--- config.mk ---
export PLATFORM = ihp-sg13g2
export DESIGN_NAME = if_fetch
export DESIGN_NICKNAME = d
export VERILOG_FILES = /design/src/rtl/if_fetch_pkg.sv /design/src/rtl/if_fetch.sv
export SDC_FILE = /design/constraint.sdc
export NUM_CORES = 1
export LEC_CHECK = 0
export BUFFER_PORTS_ARGS = -buffer_cell sg13g2_buf_2
export CAP_MARGIN = 10
export CORE_ASPECT_RATIO = 0.75
export CORE_MARGIN = 20
export CORE_UTILIZATION = 48
export CTS_CLUSTER_DIAMETER = 100
export DETAILED_ROUTE_END_ITERATION = 7
export PLACE_DENSITY = 0.77
export SYNTH_ARGS = -nofsm -noshare
export SYNTH_HDL_FRONTEND = slang
export SYNTH_SLANG_ARGS = --single-unit
--- constraint.sdc ---
create_clock -name clk -period 2.2 [get_ports clk]
set_input_delay 0.11 -clock clk [delete_from_list [all_inputs] [get_ports clk]]
set_output_delay 0.11 -clock clk [all_outputs]
set_load 0.005 [all_outputs]
--- src/rtl/if_fetch_pkg.sv ---
// ============================================================================
//  Module      : if_fetch_pkg
//  Description : Shared fetch-stage constants and FSM state encodings.
//  Revision    : 1.0 - initial release
// ============================================================================
`default_nettype none

package if_fetch_pkg;

  localparam int unsigned C_INST_W = 32;
  localparam logic [C_INST_W-1:0] C_NOP = 32'h0000_0013;

  typedef enum logic [0:0] {
    ST_FETCH = 1'b0,
    ST_HOLD  = 1'b1
  } fetch_state_t;

endpackage

`default_nettype wire

--- src/rtl/if_fetch.sv ---
// ============================================================================
//  Module      : if_fetch
//  Description : Byte-serial instruction fetch; assembles four little-endian
//                bytes into one word and holds it until decode accepts it.
//  Revision    : 1.0 - initial release
// ============================================================================
`default_nettype none

module if_fetch
  import if_fetch_pkg::*;
(
  input  logic                clk,
  input  logic                rst,
  input  logic                stall_in,
  input  logic                jump_en_in,
  input  logic [31:0]         jump_addr_in,
  output logic                mem_req_out,
  output logic [31:0]         mem_addr_out,
  input  logic                mem_ack_in,
  input  logic [7:0]          mem_data_in,
  output logic [C_INST_W-1:0] inst_out,
  output logic [31:0]         pc_out,
  output logic                inst_valid_out
);

  fetch_state_t r_state;
  logic [31:0]  r_pc;
  logic [1:0]   r_cnt;
  logic [23:0]  r_buf;

  // r_cnt is always zero in HOLD, so one adder serves both states.
  assign mem_req_out  = (r_state == ST_FETCH);
  assign mem_addr_out = r_pc + {30'd0, r_cnt};

  always_ff @(posedge clk or posedge rst) begin
    if (rst) begin
      r_state        <= ST_FETCH;
      r_pc           <= 32'd0;
      r_cnt          <= 2'd0;
      r_buf          <= 24'd0;
      inst_out       <= C_NOP;
      pc_out         <= 32'd0;
      inst_valid_out <= 1'b0;
    end else if (jump_en_in) begin
      // Redirect wins over any ack, completion or stall on the same edge.
      r_state        <= ST_FETCH;
      r_pc           <= jump_addr_in & 32'hFFFF_FFFC;
      r_cnt          <= 2'd0;
      r_buf          <= 24'd0;
      inst_out       <= C_NOP;
      inst_valid_out <= 1'b0;
    end else begin
      case (r_state)
        ST_FETCH: begin
          if (mem_ack_in) begin
            if (r_cnt == 2'd3) begin
              inst_out       <= {mem_data_in, r_buf};
              pc_out         <= r_pc;
              inst_valid_out <= 1'b1;
              r_pc           <= r_pc + 32'd4;
              r_cnt          <= 2'd0;
              r_buf          <= 24'd0;
              r_state        <= ST_HOLD;
            end else begin
              case (r_cnt)
                2'd0:    r_buf[7:0]   <= mem_data_in;
                2'd1:    r_buf[15:8]  <= mem_data_in;
                default: r_buf[23:16] <= mem_data_in;
              endcase
              r_cnt <= r_cnt + 2'd1;
            end
          end
        end
        ST_HOLD: begin
          if (!stall_in) begin
            inst_out       <= C_NOP;
            inst_valid_out <= 1'b0;
            r_state        <= ST_FETCH;
          end
        end
        default: r_state <= ST_FETCH;
      endcase
    end
  end

endmodule

`default_nettype wire

==> impl_results.md, run 1 <==
* Status: finished with violations
* First-pass GRT wire length at 32.7 mm
* Top area cells in the synthesized netlist: dfrbpq_1 60%, mux2_1 10%, buf_1 4.4%
* Peak supply drop at 9.18 mV
* MaxCap Viol Count at 0
* Die area at 33,400 um2
* Most frequent cells in the layout: 141 x buf_2, 120 x dfrbpq_1, 56 x mux2_1
* Flops & latches, synth at 120
* Post-Syn Area at 9750 um2
* Clk buf depth at 3
* Final hold vios at 0
* Worst skew pair latency at 0.36 ns
* Max H-tree Level at 5
* Nets at 745
* Clock-pin slew on the worst setup and hold paths at 0.02 ns
* WP data arrival at 1.92 ns
* Wirelength per Cell at 30.5 um
* Synth Instances at 488
* Max transition margin at 0.745
* Crit-path max FO at 8
* Via count at 4,196
* Post-route DRC violation count at 0
* Max-fanout violation count at 1
* Final HPWL DP at 16.1 mm
* PortBufs at 138
* R2R setup slack at 0.52 ns
* Initial core utilization at 0.507
* Number of tapcells at 0
* CP Class: register to register
* 1st-pass router iterations at 4
* P per Cell Area at 519 nW/um2
* Tmin final at 1.68 ns
* Ys Warns at 1
* Pin count of the biggest net entering global routing at 17
* Clk root buf: buf_8
* CP startpoint kind: register
* Routed WL at 21.5 mm
* Top-area cell type share of the netlist area at 0.603
* # IOs at 143
* Placed inst area at 10,900 um2
* Fill count at 857
* Initial antenna violation count at 0
* Achievable Freq at 0.594 GHz
* Layout cell share with drive strength beyond 1 at 0.275
* Metal3 WL at 9.87 mm
* Fin. max-slew vios at 0
* Site Rows at 31
* GRT overflow at 0
* Metal4 routed WL at 197 um
* Largest area contributor in the netlist: dfrbpq_1
* Final instance area at 13,000 um2
* Vias in the first global route at 4,519
* Hold Path Class: input pin to async pin
* Placer Congestion at 0.555
* Worst setup margin at 0.516 ns
* Worst-margin pin slew at 0.639 ns
* Post-route setup TNS at 0 ns
* Core footprint at 19,200 um2
* Die X-Extent at 205 um
* Die Y-Extent at 163 um
* Final ANT Viol Nets at 0
* Leading cell type in the layout, fill and taps excluded: buf_2
* Ant. Diodes at 0
* Pleak at 503 nW
* Final-report setup violation count at 0
* Critical Path End Type: register
* Post-Syn Area per Cell at 20.0 um2
* DR vias/cell at 5.94
* Skew final at 0.00904 ns
* Sink Count at 120
* Ys flop type: dfrbpq_1
* Metal2 Wirelength at 11.4 mm
* Total CTS buffers at 49
* Crit path required time at 2.44 ns
* Unique masters post-synth at 28
* Final Cycle Share at 0.765
* Placed Cells at 610
* Synthesis-to-layout area growth at 33.7%
* Total power draw at 6.77 mW
* RSZ-0062 raised after global routing: no
* Violated checks: fanout limit
* Initial DRC count at 199
* CTS tree: built
* Final non-filler cell total at 706
* Pre-CTS setup slack at 0.526 ns
* All-layer global routing usage at 0.0867
* Sequential area share after synthesis at 0.603
-- routing by layer --
layer   vias up  share of wire  global-route usage
Metal1     2155              -                   -
Metal2     1989           0.53               0.213
Metal3       52           0.46               0.142
Metal4        0         0.0092                   0
Metal5        -              0                   0
-- report_power, final --
part	switching [mW]	total [mW]	internal (mW)
Clock	0.842	3.00	2.16
Sequential	0.105	3.31	3.21
Combinational	0.194	0.455	0.261
Total	1.14	6.77	5.63
-- worst paths after layout --
path,startpoint,endpoint,cells after the start
min,rst,pc_out[19]$_DFFE_PP0P_,2
max,r_pc[3]$_DFFE_PP0P_,r_pc[13]$_DFFE_PP0P_,6
min reg2reg,r_buf[0]$_DFFE_PP0P_,inst_out[0]$_DFFE_PP1P_,1
max in group asynchronous,rst,r_pc[4]$_DFFE_PP0P_,5
max reg2reg,r_pc[3]$_DFFE_PP0P_,r_pc[13]$_DFFE_PP0P_,6
min in group clk,jump_en_in,inst_out[4]$_DFFE_PP1P_,3
-- kinds of logic after synthesis --
logic type      Yosys count  share of synthesized area
flops                   120                      0.603
simple gates            111                      0.104
buf+inv                 103                     0.0737
compound gates           66                     0.0682
mux                      56                      0.104
xor+xnor                 31                     0.0462
other cells               1                   0.000745
-- through the flow --
| stage | util | hold WS (ns) |
|---|---|---|
| 2_1_floorplan | - | 0.209 |
| 3_3_place_gp | 0.564 | 0.268 |
| 3_5_place_dp | 0.564 | 0.275 |
| 4_1_cts | 0.678 | 0.0460 |
| 5_1_grt | 0.678 | 0.0417 |
| 6_report | 0.678 | 0.0374 |
-- critical path, cell delays in order, from the launching register on --
cell and delay, ns:
dfrbpq_1 0.25, nand4_1 0.30, nor4_2 0.40, buf_1 0.24, nand4_1 0.16, xor2_1 0.13
o21ai_1 0.08
-- cell usage after synthesis (9+ instances only) --
| cell type | instances |
|---|---|
| buf_1 | 59 |
| a22oi_1 | 30 |
| xor2_1 | 23 |
| dfrbpq_1 | 120 |
| nor2_1 | 9 |
| inv_1 | 38 |
| and2_1 | 14 |
| nand3_1 | 13 |
| nand4_1 | 16 |
| o21ai_1 | 30 |
| mux2_1 | 56 |
| nand2_1 | 38 |
-- repair_timing --
| item | in CTS | in global routing |
|---|---|---|
| endpoints found under the hold margin | 39 | 0 |
| setup buffers | 0 | 0 |
| resized for setup | 0 | 0 |
| setup endpoints to repair | 0 | 0 |
| hold buffers | 39 | 0 |
-- sequential cells by signal, indices dropped and copies added, names as in the netlist --
signal and cells:
inst_out 32, pc_out 30, r_pc 30, r_buf 24, r_cnt 2, inst_valid_out 1
r_state 1
-- final cells by class --
type                       instances  area, um2  share of cell area
tie                                2       14.5             0.00111
inverter                          38        209              0.0160
timing repair buffer             225       2240               0.172
clock inverter                     8       43.5             0.00334
sequential                       120       5880               0.451
clock buffer                      49       1500               0.115
multi-input combinational        264       3140               0.241
Power figures use the tool's default switching activity.
==> run 2: changes to the inputs <==
--- a/config.mk
+++ b/config.mk
@@ -5,14 +5,15 @@
 export SDC_FILE = /design/constraint.sdc
 export NUM_CORES = 1
 export LEC_CHECK = 0
+export ABC_AREA = 1
 export BUFFER_PORTS_ARGS = -buffer_cell sg13g2_buf_2
 export CAP_MARGIN = 10
 export CORE_ASPECT_RATIO = 0.75
 export CORE_MARGIN = 20
-export CORE_UTILIZATION = 48
+export CORE_UTILIZATION = 49
 export CTS_CLUSTER_DIAMETER = 100
 export DETAILED_ROUTE_END_ITERATION = 7
-export PLACE_DENSITY = 0.77
+export PLACE_DENSITY = 0.78
 export SYNTH_ARGS = -nofsm -noshare
 export SYNTH_HDL_FRONTEND = slang
 export SYNTH_SLANG_ARGS = --single-unit
==> constraint.sdc (replaced) <==
create_clock -name clk -period 1.39 [get_ports clk]
set_input_delay 0.0695 -clock clk [delete_from_list [all_inputs] [get_ports clk]]
set_output_delay 0.0695 -clock clk [all_outputs]
set_load 0.005 [all_outputs]
==> run 2 against run 1 <==
  * The flow still finishes with violations (fanout limit)
  * Combinational power rose to 4.7 times the previous value
  * Critical path depth up 2
  * Critical endpoint is now r_pc[16]$_DFFE_PP0P_
  * Critical path type unchanged
  * Fmax up 30%
  * Die area up 3.5%
  * Clock-buffer cell count unchanged
  * Total power up 94%
  * Final cell count up 32%
  * Non-clock buffer count up 34
  * Sequential share of layout area down 3.1 points
  * Via count up 29%
  * First-iteration DRC count up 67%
==> impl_results.md, run 2 <==
* Fin Hold WS at 0.0102 ns (-0.0272 ns)
* Total CTS buffers at 49 (unchanged)
* Worst skew pair latency at 0.36 ns (about the same)
* Slowest cell on crit path: dfrbpq_1
* All-layer global routing usage at 0.0959 (+0.00915)
* 1st-pass router iterations at 4 (unchanged)
* Worst R2R Path Depth at 8 (+2)
* CP Cell Sequence: nand2_1 -> nor2_2 -> nand2_2 -> nor2b_2 -> nand2b_2 -> o21ai_1 -> nand3_1 -> a21oi_1
* Max incr delay on CP at 0.21 ns (-0.19 ns)
* GRT overflow at 0 (unchanged)
* Placed Cells at 838 (+37%)
* First-pass GRT wire length at 38.1 mm (+16%)
* Worst setup path endpoint: r_pc[16]$_DFFE_PP0P_
* MaxCap Viol Count at 0 (unchanged)
* Top area cells in the synthesized netlist: dfrbpq_1 57%, nand2_1 11%, o21ai_1 9.5%
* Clk buf depth at 3 (unchanged)
* Max reg flops at 32 (unchanged)
* Biggest register: inst_out
* RSZ-0062 raised after global routing: no
* Ant. Diodes at 0 (unchanged)
* Placed inst area at 11,800 um2 (+8.9%)
* Initial antenna violation count at 0 (unchanged)
* Routed WL at 24.8 mm (+15%)
* Vias in the first global route at 5,574 (+23%)
* Site Rows at 32 (+3.2%)
* Worst-margin pin slew at 0.259 ns (-0.380 ns)
* Hold Path Class: input pin to register
* Initial core utilization at 0.512 (+0.00508)
* CTS tree: built
* Clock-pin slew on the worst setup and hold paths at 0.02 ns (about the same)
* Pre-CTS setup slack at 0.0632 ns (-0.463 ns)
* Nets at 973 (+31%)
* Clk root buf: buf_8
* Largest area contributor in the netlist: dfrbpq_1
* Post-Syn Area per Cell at 15.3 um2 (-23%)
* Sequential area share after synthesis at 0.565 (-0.0379)
* Crit path required time at 1.63 ns (-0.81 ns)
* Tmin final at 1.29 ns (-0.393 ns)
* Leading cell type in the layout, fill and taps excluded: nand2_1
* Skew final at 0.00823 ns (-0.000807 ns)
* Complex-gate fraction of the synthesized area at 0.136 (+0.0680)
* Die Y-Extent at 166 um (+1.7%)
* Final hold vios at 0 (unchanged)
* Mux cell area share after synthesis at 0.00872 (-0.0955)
* Reg2reg end: r_pc[16]$_DFFE_PP0P_
* Final instance area at 14,000 um2 (+7.4%)
* Post-route DRC violation count at 0 (unchanged)
* Placer Congestion at 0.521 (-6.1%)
* Achievable Freq at 0.775 GHz (+30%)
* Critical Path End Type: register
* Simple-gate share of the synthesized area at 0.189 (+0.0856)
* Reg2reg start: r_pc[5]$_DFFE_PP0P_
* Main combinational cell family by area after synthesis: simple AND/OR/NAND/NOR gates
* Core footprint at 20,300 um2 (+5.6%)
* Top Registers: inst_out x32, pc_out x30, r_pc x30
* Ys flop type: dfrbpq_1
* Number of tapcells at 0 (unchanged)
* Max transition margin at 0.897 (+0.151)
* Worst setup margin at 0.0994 ns (-0.417 ns)
* Initial DRC count at 332 (+67%)
* Post-Syn Area at 10,400 um2 (+6.7%)
* CP startpoint kind: register
* Pin count of the biggest net entering global routing at 17 (unchanged)
* Post-route setup TNS at 0 ns (unchanged)
* DR vias/cell at 5.82 (-2.1%)
* Top-area cell type share of the netlist area at 0.565 (-0.0379)
* Final Cycle Share at 0.929 (+0.163)
* Most frequent cell after synthesis: nand2_1
* Synthesis-to-layout area growth at 34.7%
* PortBufs at 138 (unchanged)
* Peak supply drop at 13.9 mV (+51%)
* # IOs at 143 (unchanged)
* Max H-tree Level at 5 (unchanged)
* Final ANT Viol Nets at 0 (unchanged)
* Die X-Extent at 208 um (+1.8%)
* Most frequent cells in the layout: 149 x nand2_1, 147 x buf_2, 120 x dfrbpq_1
* Die area at 34,600 um2 (+3.5%)
* P per Cell Area at 940 nW/um2 (+81%)
* Status: finished with violations
* Launch point of the critical path: r_pc[5]$_DFFE_PP0P_
* R2R setup slack at 0.1 ns (-0.42 ns)
* Synth cell count leaders: 151 x nand2_1, 120 x dfrbpq_1, 109 x o21ai_1
* Fin. max-slew vios at 0 (unchanged)
* Final HPWL DP at 18.8 mm (+17%)
* Sink Count at 120 (unchanged)
* Final-report setup violation count at 0 (unchanged)
* Xor/xnor share of the synthesized area at 0.00419 (-0.0420)
* Unique masters post-synth at 31 (+11%)
* Violated checks: fanout limit
* Setup Fix Bufs, Post-CTS at 0 (unchanged)
* Ys Warns at 1 (unchanged)
* Crit-path max FO at 5 (-3)
* WP data arrival at 1.53 ns (-0.39 ns)
* Layout cell share with drive strength beyond 1 at 0.232 (-0.0425)
* Max-fanout violation count at 1 (unchanged)
* Pleak at 520 nW (+3.3%)
* Final non-filler cell total at 934 (+32%)
* Flops & latches, synth at 120 (unchanged)
* Via count at 5,433 (+29%)
* Synth Instances at 680 (+39%)
* CP Class: register to register
* Wirelength per Cell at 26.6 um (-13%)
run 2: cell types whose count changed after synthesis, sizes merged, moves of 7 or more:
| cell | before | now |
|---|---|---|
| and2 | 14 | 1 |
| mux2 | 56 | 5 |
| o21ai | 30 | 109 |
| nand4 | 16 | 7 |
| a21oi | 3 | 29 |
| inv | 38 | 88 |
| nand2 | 38 | 156 |
| nor2 | 9 | 37 |
| a22oi | 30 | 13 |
| nand3 | 13 | 20 |
| xor2 | 23 | 0 |
run 2: layout make-up:
class / count / area, um2
fill: 907 / 6310
inverter: 88 / 481
tie: 2 / 14.5
timing repair buffer: 259 / 2560
clock inverter: 8 / 43.5
clock buffer: 49 / 1500
multi-input combinational: 408 / 3530
sequential: 120 / 5880
run 2: logic make-up (layout without fill, tap and decap cells):
kind of cell              count (synthesis)  after routing
xor gates and xnor gates                  3              3
AOI/OAI and AO/OA                       152            152
muxes                                     5              5
and+or+nand+nor                         248            248
DFF                                     120            120
buffers and inverters                   151            404
other                                     1              2
run 2: metal layers:
metal | vias to the layer above | routed length, um | global-route usage
Metal1 | 2760 | - | -
Metal2 | 2497 | 13100 | 0.243
Metal3 | 176 | 10600 | 0.149
Metal4 | 0 | 1100 | 0.000628
Metal5 | - | 0 | 0
run 2: worst min path at each step:
| stage | start | end | slack, ns | cells after the start |
|---|---|---|---|---|
| floorplan | jump_addr_in[9] | r_pc[9]$_DFFE_PP0P_ | 0.18 | 2 |
| CTS | jump_en_in | r_cnt[1]$_DFFE_PP0P_ | 0.001 | 3 |
| global placement | jump_addr_in[2] | r_pc[2]$_DFFE_PP0P_ | 0.25 | 3 |
| detailed placement | jump_addr_in[7] | r_pc[7]$_DFFE_PP0P_ | 0.25 | 3 |
| finish | jump_en_in | r_cnt[1]$_DFFE_PP0P_ | 0.01 | 3 |
| global route | jump_en_in | r_cnt[0]$_DFFE_PP0P_ | 0.02 | 3 |
run 2: critical path: cells and delay by family, from the launching register on:
family / cells / cell delay (ns)
compound gates: 2 / 0.28
flops: 1 / 0.21
simple gates: 6 / 0.68
run 2: metrics by stage:
| step | utilization | total power, mW |
|---|---|---|
| after floorplan | - | 7.29 |
| after global placement | 0.581 | 8.25 |
| after detailed placement | 0.581 | 8.34 |
| after CTS | 0.689 | 13.2 |
| after global routing | 0.689 | 13.7 |
| final | 0.689 | 13.2 |
run 2: power by group:
group / switching (mW) / internal, mW / total (mW)
registers: 0.373 / 5.89 / 6.26
clock network: 1.34 / 3.42 / 4.76
logic: 1.19 / 0.955 / 2.14
total: 2.90 / 10.3 / 13.2
run 2: what timing repair did:
item,4_1_cts,5_1_grt
hold endpoints to repair,38,0
gates resized for setup,0,3
setup endpoints to repair,0,11
hold buffers,39,0
==> run 3: changes to the inputs <==
--- a/config.mk
+++ b/config.mk
@@ -13,6 +13,7 @@
 export CORE_UTILIZATION = 49
 export CTS_CLUSTER_DIAMETER = 100
 export DETAILED_ROUTE_END_ITERATION = 7
+export GPL_TIMING_DRIVEN = 0
 export PLACE_DENSITY = 0.78
 export SYNTH_ARGS = -nofsm -noshare
 export SYNTH_HDL_FRONTEND = slang
==> run 3 against run 2 <==
  * Largest power group unchanged
  * Sequential share of layout area fell by 1.0 points
  * Cell area increased by 2.6%
  * Combinational power up 7%
  * Utilization increased by 1.8 points
  * Total power grew 1.4%
  * Clock-buffer cell count did not move
  * The run still ends with fanout limit unresolved
  * Final cell count is 4.3% higher
  * Non-clock buffer count grew 40
  * Largest cell class unchanged
  * Sequential cell count unchanged
  * Critical path type unchanged
  * Highest routed layer is now Metal5
  * Worst hold slack improved by 0.0090 ns
  * Fmax fell by 2.1%
  * Setup slack worse by 0.028 ns
==> impl_results.md, run 3 (synthesis gave the netlist of run 2 again) <==
* WP data arrival at 1.56 ns (+0.03 ns)
* Initial antenna violation count at 0 (unchanged)
* Die Y-Extent at 166 um (unchanged)
* Top Registers: inst_out x32, pc_out x30, r_pc x30
* Crit-path max FO at 8 (+3)
* Hold Path Class: input pin to register
* Critical Path End Type: register
* Fill count at 915 (+0.88%)
* Crit path required time at 1.63 ns (about the same)
* Total power draw at 13.3 mW (+1.4%)
* Clock-pin slew on the worst setup and hold paths at 0.02 ns (about the same)
* Worst skew pair latency at 0.37 ns (about the same)
* MaxCap Viol Count at 0 (unchanged)
* Clk buf depth at 3 (unchanged)
* Final HPWL DP at 19.7 mm (+5.1%)
* P_int at 10.4 mW (+0.98%)
* Clock power frac at 0.358 (-0.004)
* Core footprint at 20,300 um2 (unchanged)
* Final-report setup violation count at 0 (unchanged)
* Layout Utilization at 0.707 (+0.0178)
* DR vias/cell at 5.69 (-2.1%)
* Max reg flops at 32 (unchanged)
* P per Cell Area at 928 nW/um2 (-1.2%)
* Switching share of power at 0.223 (+0.00296)
* Comb pwr share at 0.172 (+0.009)
* 1st-pass router iterations at 5 (+1)
* Worst-margin pin slew at 0.323 ns (+0.0643 ns)
* Pin count of the biggest net entering global routing at 17 (unchanged)
* Placer Congestion at 0.516 (-0.94%)
* Peak supply drop at 24.9 mV (+79%)
* Switching pwr at 2.98 mW (+2.7%)
* Biggest register: inst_out
* Achievable Freq at 0.758 GHz (-2.1%)
* Layout cell share with drive strength beyond 1 at 0.253 (+0.0202)
* Max H-tree Level at 5 (unchanged)
* Nets at 1,013 (+4.1%)
* All-layer global routing usage at 0.103 (+0.00694)
* Die area at 34,600 um2 (unchanged)
* Via count at 5,544 (+2.0%)
* Initial core utilization at 0.512 (unchanged)
* Synthesis-to-layout area growth at 38.1%
* Final instance area at 14,400 um2 (+2.6%)
* Violated checks: fanout limit
* Wirelength per Cell at 27.4 um (+3.3%)
* Total CTS buffers at 49 (unchanged)
* Final Cycle Share at 0.949 (+0.0202)
* Die X-Extent at 208 um (unchanged)
* Initial DRC count at 323 (-2.7%)
* Number of tapcells at 0 (unchanged)
* Seq pwr share at 0.470 (-0.006)
* CP startpoint kind: register
* First-pass GRT wire length at 40.2 mm (+5.6%)
* # IOs at 143 (unchanged)
* Placed inst area at 12,000 um2 (+1.7%)
* Clk root buf: buf_8
* Vias in the first global route at 5,703 (+2.3%)
* Pleak at 493 nW (-5.2%)
* Final ANT Viol Nets at 0 (unchanged)
* Fin. max-slew vios at 0 (unchanged)
* Post-route DRC violation count at 0 (unchanged)
* Max transition margin at 0.871 (-0.0256)
* GRT overflow at 0 (unchanged)
* CTS tree: built
* PortBufs at 138 (unchanged)
* Site Rows at 32 (unchanged)
* CP Class: register to register
* R2R setup slack at 0.07 ns (-0.03 ns)
* Ant. Diodes at 0 (unchanged)
* Sink Count at 120 (unchanged)
* Most frequent cells in the layout: 162 x buf_2, 148 x nand2_1, 117 x dfrbpq_1
* Tmin final at 1.32 ns (+0.0281 ns)
* Leading cell type in the layout, fill and taps excluded: buf_2
* Routed WL at 26.7 mm (+7.7%)
* Max-fanout violation count at 1 (unchanged)
* Final hold vios at 0 (unchanged)
* Skew final at 0.00899 ns (+0.000763 ns)
* Status: finished with violations
* Fin Hold WS at 0.0192 ns (+0.00899 ns)
==> run 3: timing repair <==
item / CTS / global route
pin swaps: 2 / 6
cloned: 0 / 0
endpoints found under the hold margin: 40 / 0
hold buffers: 38 / 0
setup buffers: 2 / 9
resized for setup: 8 / 22
setup endpoints to repair: 31 / 48
==> run 3: stage by stage <==
step / setup WS, ns / TNS, ns / instances
6_report: 0.0712 / 0 / 974
5_1_grt: -0.0220 / -0.0542 / 974
4_1_cts: 0.0406 / 0 / 965
3_5_place_dp: -0.322 / -14.58 / 868
3_3_place_gp: -0.450 / -48.40 / 819
2_1_floorplan: 0.0602 / 0 / 681
==> run 3: power groups by stage <==
stage | Sequential, mW | Combinational (mW) | Clock (mW)
floorplan | 6.21 | 1.08 | 0
global placement | 6.28 | 2.05 | 0
detailed placement | 6.28 | 2.15 | 0
CTS | 6.26 | 2.25 | 4.79
global route | 6.34 | 2.55 | 4.96
finish | 6.27 | 2.29 | 4.78
==> run 3: metal layers <==
layer   up-vias  global-route usage  wire, um
Metal4        4             0.00226      1090
Metal5        -                   0        23
Metal1     2838                   -         -
Metal3      169               0.173     12200
Metal2     2533               0.243     13400
==> run 3: final timing paths <==
path                                            endpoint                  from  cells after the start
max in group asynchronous       inst_out[16]$_DFFE_PP0P_                   rst                      7
worst min-delay path                r_pc[24]$_DFFE_PP0P_      jump_addr_in[24]                      5
worst min register to register   inst_out[4]$_DFFE_PP1P_  r_buf[4]$_DFFE_PP0P_                      1
worst max register to register      r_pc[16]$_DFFE_PP0P_   r_pc[2]$_DFFE_PP0P_                     11
min in group asynchronous           r_pc[31]$_DFFE_PP0P_                   rst                      4
worst max-delay path                r_pc[16]$_DFFE_PP0P_   r_pc[2]$_DFFE_PP0P_                     11
==> run 3: layout make-up <==
class                   instances  area (um2)  area share
flip-flops and latches        120        5880       0.410
tie cells                       2        14.5     0.00101
plain buffers                  63         515      0.0359
repair buffers                236        2360       0.164
multi-input cells             408        3570       0.248
inverters                      88         481      0.0335
clock buffers                  49        1500       0.105
clock inverters                 8        43.5     0.00303
==> run 3: critical path: stages (launching register included) <==
cell	delay, ns
dfrbpq_2	0.19
nand2_2	0.07
nor2_2	0.12
nand2_2	0.09
nor2b_2	0.07
buf_8	0.08
buf_4	0.11
nand2b_2	0.07
o21ai_1	0.19
nand2_2	0.09
nor2_1	0.07
a21oi_1	0.04
